**config.mk**
```make
export PLATFORM = ihp-sg13g2
export DESIGN_NAME = idx_gather_seq_flat
export DESIGN_NICKNAME = d
export VERILOG_FILES = /design/src/rtl/idx_gather_seq_if.sv /design/src/rtl/idx_gather_seq.sv /design/src/flat_wrapper.sv
export SDC_FILE = /design/constraint.sdc
export NUM_CORES = 1
export LEC_CHECK = 0
export ABC_AREA = 1
export BUFFER_PORTS_ARGS = -buffer_cell sg13g2_buf_2
export CORE_MARGIN = 22
export CORE_UTILIZATION = 30
export CTS_CLUSTER_SIZE = 8
export DETAILED_ROUTE_END_ITERATION = 10
export GPL_TIMING_DRIVEN = 0
export PLACE_DENSITY = 0.6
export RECOVER_POWER = 50
export REMOVE_ABC_BUFFERS = 1
export SLEW_MARGIN = 20
export SYNTH_ARGS = -nofsm -noshare
export SYNTH_HDL_FRONTEND = slang
export SYNTH_SLANG_ARGS = --single-unit
```
**constraint.sdc**
```tcl
create_clock -name clk -period 1.8 [get_ports clk]
set_input_delay 0.09 -clock clk [delete_from_list [all_inputs] [get_ports clk]]
set_output_delay 0.09 -clock clk [all_outputs]
set_load 0.005 [all_outputs]
```
**src/rtl/idx_gather_seq_if.sv**
```systemverilog
// ---------------------------------------------------------------------------
// idx_gather_seq_if
// Gather request channel from the index sequencer to the gather datapath.
//
// Handshake: a request transfers on a rising clock edge where req_valid and
// req_ready are both high. Once req_valid is raised, req_addr and req_seq
// stay stable and req_valid stays high until that transfer happens.
// req_ready may be driven freely and need not wait for req_valid.
//
// Signals
//   req_valid  master -> slave  request present
//   req_ready  slave  -> master request accepted when valid & ready
//   req_addr   master -> slave  gather byte address (OUT_AW bits)
//   req_seq    master -> slave  entry ordinal, modulo 2^ADDR_WIDTH
// ---------------------------------------------------------------------------
interface idx_gather_seq_if #(
  parameter int ADDR_WIDTH = 10,
  parameter int OUT_AW     = 32
);
  logic                  req_valid;
  logic                  req_ready;
  logic [OUT_AW-1:0]     req_addr;
  logic [ADDR_WIDTH-1:0] req_seq;

  modport master (
    output req_valid,
    output req_addr,
    output req_seq,
    input  req_ready
  );

  modport slave (
    input  req_valid,
    input  req_addr,
    input  req_seq,
    output req_ready
  );
endinterface

```
**src/rtl/idx_gather_seq.sv**
```systemverilog
// ---------------------------------------------------------------------------
// idx_gather_seq
// Read side of the index RAM. On start, walks cfg_count consecutive entries
// from cfg_base through the RAM's combinational read port, turns each index
// into a gather byte address (data_base + (idx << ELEM_SHIFT)) and issues it
// on the req channel at up to one request per cycle.
//
// Optional feature macro: IDX_BOUNDS_CHECK_EN
//   When defined, adds cfg_idx_limit (latched at start) and err_oob. Entries
//   with idx >= limit are consumed without issuing a request and set the
//   sticky err_oob flag (cleared by the next accepted start or by rst).
//
// Ports
//   clk, rst         clock, synchronous active-high reset
//   start            1-cycle pulse, honoured only in IDLE
//   cfg_base         first index RAM address
//   cfg_count        number of entries, 0..2^ADDR_WIDTH
//   cfg_data_base    gather base byte address
//   cfg_idx_limit    (IDX_BOUNDS_CHECK_EN) exclusive upper bound on idx
//   err_oob          (IDX_BOUNDS_CHECK_EN) sticky out-of-bounds flag
//   idx_raddr        RAM read address (registered pointer)
//   idx_rdata        RAM read data, valid in the same cycle as idx_raddr
//   req              gather request channel (master side)
//   busy             high in RUN and DONE
//   done             1-cycle pulse after the last handshake
//   dbg_state_o      current FSM state for observation
// ---------------------------------------------------------------------------
module idx_gather_seq #(
  parameter int ADDR_WIDTH = 10,
  parameter int DATA_WIDTH = 16,
  parameter int OUT_AW     = 32,
  parameter int ELEM_SHIFT = 2
) (
  input  logic                  clk,
  input  logic                  rst,
  input  logic                  start,
  input  logic [ADDR_WIDTH-1:0] cfg_base,
  input  logic [ADDR_WIDTH:0]   cfg_count,
  input  logic [OUT_AW-1:0]     cfg_data_base,
`ifdef IDX_BOUNDS_CHECK_EN
  input  logic [DATA_WIDTH-1:0] cfg_idx_limit,
  output logic                  err_oob,
`endif
  output logic [ADDR_WIDTH-1:0] idx_raddr,
  input  logic [DATA_WIDTH-1:0] idx_rdata,
  idx_gather_seq_if.master      req,
  output logic                  busy,
  output logic                  done,
  output logic [1:0]            dbg_state_o
);

  localparam logic [1:0] S_IDLE = 2'd0;
  localparam logic [1:0] S_RUN  = 2'd1;
  localparam logic [1:0] S_DONE = 2'd2;

  // Architectural state
  logic [1:0]            state_q,     state_d;
  logic [ADDR_WIDTH-1:0] ptr_q,       ptr_d;
  logic [ADDR_WIDTH:0]   remaining_q, remaining_d;
  logic [OUT_AW-1:0]     base_q,      base_d;
  logic [ADDR_WIDTH-1:0] issued_q,    issued_d;
  logic                  req_valid_q, req_valid_d;
  logic [OUT_AW-1:0]     req_addr_q,  req_addr_d;
  logic [ADDR_WIDTH-1:0] req_seq_q,   req_seq_d;
`ifdef IDX_BOUNDS_CHECK_EN
  logic [DATA_WIDTH-1:0] limit_q,     limit_d;
  logic                  err_q,       err_d;
`endif

  // Datapath helpers
  logic              slot_free;
  logic              load;
  logic              oob;
  logic [OUT_AW-1:0] idx_ext;
  logic [OUT_AW-1:0] gather_addr;

  // The output register can take a new entry when it is empty or its
  // current request is being accepted this cycle.
  assign slot_free = !req_valid_q || req.req_ready;
  assign load      = (state_q == S_RUN) && (remaining_q != '0) && slot_free;

  // Zero-extend before shifting so high index bits are not lost; the sum
  // wraps modulo 2^OUT_AW.
  assign idx_ext     = OUT_AW'(idx_rdata);
  assign gather_addr = base_q + (idx_ext << ELEM_SHIFT);

`ifdef IDX_BOUNDS_CHECK_EN
  assign oob = (idx_rdata >= limit_q);
`else
  assign oob = 1'b0;
`endif

  always_comb begin
    state_d     = state_q;
    ptr_d       = ptr_q;
    remaining_d = remaining_q;
    base_d      = base_q;
    issued_d    = issued_q;
    req_valid_d = req_valid_q;
    req_addr_d  = req_addr_q;
    req_seq_d   = req_seq_q;
`ifdef IDX_BOUNDS_CHECK_EN
    limit_d     = limit_q;
    err_d       = err_q;
`endif

    // Accepted request with nothing to replace it empties the register.
    if (req_valid_q && req.req_ready) begin
      req_valid_d = 1'b0;
    end

    case (state_q)
      S_IDLE: begin
        if (start) begin
          state_d     = S_RUN;
          ptr_d       = cfg_base;
          remaining_d = cfg_count;
          base_d      = cfg_data_base;
          issued_d    = '0;
`ifdef IDX_BOUNDS_CHECK_EN
          limit_d     = cfg_idx_limit;
          err_d       = 1'b0;
`endif
        end
      end

      S_RUN: begin
        if (load) begin
          // Entry is consumed whether or not it produces a request.
          ptr_d       = ptr_q + 1'b1;
          remaining_d = remaining_q - 1'b1;
          if (!oob) begin
            req_valid_d = 1'b1;
            req_addr_d  = gather_addr;
            req_seq_d   = issued_q;
            issued_d    = issued_q + 1'b1;
          end else begin
`ifdef IDX_BOUNDS_CHECK_EN
            err_d       = 1'b1;
`endif
          end
        end else if ((remaining_q == '0) && slot_free) begin
          state_d = S_DONE;
        end
      end

      S_DONE: begin
        state_d = S_IDLE;
      end

      default: begin
        state_d = S_IDLE;
      end
    endcase
  end

  always_ff @(posedge clk) begin
    if (rst) begin
      state_q     <= S_IDLE;
      ptr_q       <= '0;
      remaining_q <= '0;
      base_q      <= '0;
      issued_q    <= '0;
      req_valid_q <= 1'b0;
      req_addr_q  <= '0;
      req_seq_q   <= '0;
`ifdef IDX_BOUNDS_CHECK_EN
      limit_q     <= '0;
      err_q       <= 1'b0;
`endif
    end else begin
      state_q     <= state_d;
      ptr_q       <= ptr_d;
      remaining_q <= remaining_d;
      base_q      <= base_d;
      issued_q    <= issued_d;
      req_valid_q <= req_valid_d;
      req_addr_q  <= req_addr_d;
      req_seq_q   <= req_seq_d;
`ifdef IDX_BOUNDS_CHECK_EN
      limit_q     <= limit_d;
      err_q       <= err_d;
`endif
    end
  end

  assign idx_raddr     = ptr_q;
  assign req.req_valid = req_valid_q;
  assign req.req_addr  = req_addr_q;
  assign req.req_seq   = req_seq_q;
  assign busy          = (state_q == S_RUN) || (state_q == S_DONE);
  assign done          = (state_q == S_DONE);
  assign dbg_state_o   = state_q;
`ifdef IDX_BOUNDS_CHECK_EN
  assign err_oob       = err_q;
`endif

endmodule

```
**src/flat_wrapper.sv**
```systemverilog
// flat-port wrapper written by rule: the top's interface ports become plain ports
module idx_gather_seq_flat 
#(
  parameter int ADDR_WIDTH = 10,
  parameter int DATA_WIDTH = 16,
  parameter int OUT_AW     = 32,
  parameter int ELEM_SHIFT = 2
)
  (clk, rst, start, cfg_base, cfg_count, cfg_data_base, idx_raddr, idx_rdata, busy, done, dbg_state_o, req_req_valid, req_req_addr, req_req_seq, req_req_ready);
  idx_gather_seq_if #(.ADDR_WIDTH(ADDR_WIDTH), .OUT_AW(OUT_AW)) req_i ();
  input  logic clk;
  input  logic rst;
  input  logic start;
  input  logic [ADDR_WIDTH-1:0] cfg_base;
  input  logic [ADDR_WIDTH:0] cfg_count;
  input  logic [OUT_AW-1:0] cfg_data_base;
  output logic [ADDR_WIDTH-1:0] idx_raddr;
  input  logic [DATA_WIDTH-1:0] idx_rdata;
  output logic busy;
  output logic done;
  output logic [1:0] dbg_state_o;
  output wire logic [$bits(req_i.req_valid)-1:0] req_req_valid;
  output wire logic [$bits(req_i.req_addr)-1:0] req_req_addr;
  output wire logic [$bits(req_i.req_seq)-1:0] req_req_seq;
  input wire logic [$bits(req_i.req_ready)-1:0] req_req_ready;
  assign req_req_valid = req_i.req_valid;
  assign req_req_addr = req_i.req_addr;
  assign req_req_seq = req_i.req_seq;
  assign req_i.req_ready = req_req_ready;
  idx_gather_seq #(.ADDR_WIDTH(ADDR_WIDTH), .DATA_WIDTH(DATA_WIDTH), .OUT_AW(OUT_AW), .ELEM_SHIFT(ELEM_SHIFT)) u_core (.clk(clk), .rst(rst), .start(start), .cfg_base(cfg_base), .cfg_count(cfg_count), .cfg_data_base(cfg_data_base), .idx_raddr(idx_raddr), .idx_rdata(idx_rdata), .req(req_i), .busy(busy), .done(done), .dbg_state_o(dbg_state_o));
endmodule
```
==> flow_summary.yaml <==
run_status:
  status: "finished with violations"
  violations: "max-fanout violations, negative setup slack"
grt:
  track_usage_pct: 6.49
  grt_pass1_wl_mm: 40.1
  grt_max_degree: 17
  overflow: 0
  grt_antenna_before_repair: 0
  grt_pass1_vias: 6207
sta:
  setup_viol_count_final: 50
  slew_violations: 0
  max_slew.worst_pin.slew_ns: 0.269
  fin_crit_ns: 1.99
  rsz0062_at_grt: "true"
  holdWs_ns: 0.0270
  drv_fanout: 1
  slew_headroom_pct: 89.3
  period_share_pct: 111
  hold_viol: 0
  skew_ns: 0.0181
  final.setup.worst_slack_ns: -0.189
  max_freq_mhz: 503
critical_path:
  crit_fanout: 3
  critPathLaunchType: "flip-flop"
  critPathArrivalTime_ns: 2.17
  crit_type: "flip-flop to flip-flop"
  required_ns: 1.98
  endpoint_kind: "flip-flop"
pwr:
  p_leak_nw: 1280
  power.density_mw_per_mm2: 523
  ir_worst_vdd_uv: 4070
  total_power_mw: 8.27
drt:
  viasPerCell: 5.05
  vias: 5880
  drt_wl_total_mm: 25.8
  drtIter0Drc: 269
  dr.pass1.iters: 4
  drc: 0
  wire_per_inst_um: 22.2
  ant_nets: 0
clocking:
  clk_latency_ns: 0.31
  ctsRootBufferMaster: "buf_8"
  h-tree-depth: 4
  cts_made_buffers: 17
  cts_max_path_buffers: 2
  clk_pin_slew_ns: 0.03
  cts_tree: "done"
  clock-sinks: 108
die:
  nWellTaps: 0
  io_pins: 130
  start_util_pct: 30.3
  dieArea_mm2: 0.0533
  chipHeight_um: 231
  row_count: 49
  core_region_area_mm2: 0.0346
  die_x_um: 231
synthesis:
  avgSynthCellArea_um2: 14.8
  syn_inst: 709
  ys_ff_latch: 108
  synth_seq_area_share_pct: 50.5
  yosysWarningCount: 1
  syn_area_mm2: 0.0105
  synth.distinct_cells: 30
finish:
  final_nets: 1235
  design_area_mm2: 0.0158
  regArea_mm2: 0.00530
  syn_to_final_growth_pct: 51.2
  diodes: 0
  drive_above_1_share_pct: 18.7
  fillCellCount: 2106
  multi_input_area_mm2: 0.00454
place:
  port_buffers: 129
  hpwlAfterDp_mm: 18.3
  routabilityCongestion: 0.543
  dpl_cell_area_mm2: 0.0126
run:
  cap_violations: 0
hold_path:
  hp-class: "primary input to flip-flop"
==> kinds of logic after synthesis <==
family,after synthesis,synth area share [%]
buffers and inverters,126,7.81
AOI/OAI and AO/OA,244,21.4
xor gates and xnor gates,31,4.30
other,1,0.0693
DFF,108,50.5
and+or+nand+nor,199,15.9
==> metrics by stage <==
| step | utilization (%) | cells | setup TNS, ns | worst slack, ns |
|---|---|---|---|---|
| 2_1_floorplan | - | 779 | -16.78 | -0.549 |
| 3_3_place_gp | 35.0 | 908 | -91.72 | -1.46 |
| 3_5_place_dp | 36.3 | 971 | -41.66 | -1.27 |
| 4_1_cts | 45.5 | 1192 | -6.34 | -0.205 |
| 5_1_grt | 45.8 | 1164 | -12.36 | -0.332 |
| 6_report | 45.8 | 1164 | -5.13 | -0.189 |
==> timing repair <==
action	CTS	global route
gates cloned	0	0
hold buffers	35	2
hold endpoints to repair	35	2
setup buffers	177	32
gates resized for setup	97	62
pin swaps	30	39
endpoints found under the setup margin	71	75
==> critical path, stage by stage (launching register included) <==
cell and delay, ns:
dfrbpq_2 0.19, nand2_2 0.06, o21ai_1 0.15, nand2_2 0.07, nand3_1 0.06, nand3_1 0.11, nand2_2 0.06, nand3_1 0.12
nand2_2 0.08, nand2_2 0.06, nand2_2 0.05, nand2_2 0.05, nand2_2 0.04, nand2_2 0.05, nand2_2 0.04, nand3_1 0.13
buf_2 0.12, a21oi_2 0.08, buf_1 0.10, inv_2 0.04, o21ai_1 0.09, o21ai_1 0.07, a21oi_1 0.07
==> routing by layer <==
metal	GRT usage (%)	vias to the layer above	wire [µm]
Metal1	-	3217	-
Metal2	16.3	2580	14200
Metal3	10.1	83	11000
Metal4	0.327	0	667
Metal5	0	-	0
==> Yosys cell counts <==
master,instances,area (µm²)
dfrbpq_1,108,5290
inv_4,1,10.9
a22oi_1,2,21.7
nor3_1,10,90.7
nor2_2,11,120
a21oi_2,2,29.0
a21oi_1,126,1140
nand4_1,1,10.9
and2_1,3,27.2
xnor2_1,19,276
nand2_1,69,501
nor2b_1,9,81.6
o21ai_1,112,1020
nand3_1,14,127
nand2b_1,16,145
buf_4,2,29.0
buf_2,1,9.07
xor2_1,12,174
nor2_1,44,319
nand2_2,15,163
nand2b_2,2,29.0
tiehi,1,7.26
a21o_1,1,12.7
nor4_1,4,43.5
a221oi_1,1,14.5
inv_2,6,43.5
buf_8,2,47.2
buf_1,32,232
inv_1,82,446
or2_1,1,9.07
==> where the power goes <==
part / internal (mW) / switching (mW) / total, mW
combinational: 1.17 / 1.07 / 2.23
clock: 1.34 / 0.722 / 2.06
sequential: 3.82 / 0.162 / 3.98
==> placed cells by master (no fill, tap or decap), types with 3 or more instances in the layout <==
cell	Yosys	final
xor2_1	12	12
nor2b_1	9	8
nand2_1	69	59
tiehi	1	108
nor2_1	44	37
buf_16	0	31
dfrbpq_1	108	104
nand2_2	15	25
a21oi_2	2	18
buf_1	32	208
xnor2_1	19	19
dfrbpq_2	0	4
inv_1	82	83
o21ai_1	112	112
nand3_1	14	14
and2_1	3	3
a21oi_1	126	110
inv_2	6	8
buf_2	1	90
dlygate4sd3_1	0	37
nand2b_1	16	16
buf_8	2	13
nor3_1	10	8
nor2_2	11	18
==> registers in the layout, summed over array words and instances (netlist names) <==
register              count
u_core.remaining_q       11
u_core.issued_q          10
u_core.base_q            32
u_core.req.req_addr      32
u_core.idx_raddr         10
u_core.req.req_seq       10
u_core.dbg_state_o        2
u_core.req.req_valid      1
==> cell type report <==
class                           count  share of cell area [%]
Sequential cell                   108                    33.5
Clock buffer                       17                    4.73
Tie cell                          108                    4.95
Multi-Input combinational cell    474                    28.7
Timing Repair Buffer              364                    24.8
Clock inverter                      4                   0.137
Inverter                           89                    3.27
==> worst paths after layout <==
kind,slack (ns),depth (start not counted),from,end
max,-0.19,22,u_core.base_q[2]$_SDFFE_PP0P_,u_core.req.req_addr[26]$_SDFFE_PP0P_
min,0.03,3,cfg_data_base[1],u_core.base_q[1]$_SDFFE_PP0P_
max reg2reg,-0.19,22,u_core.base_q[2]$_SDFFE_PP0P_,u_core.req.req_addr[26]$_SDFFE_PP0P_
min reg2reg,0.29,2,u_core.req.req_addr[4]$_SDFFE_PP0P_,u_core.req.req_addr[4]$_SDFFE_PP0P_
Power figures use the tool's default switching activity.
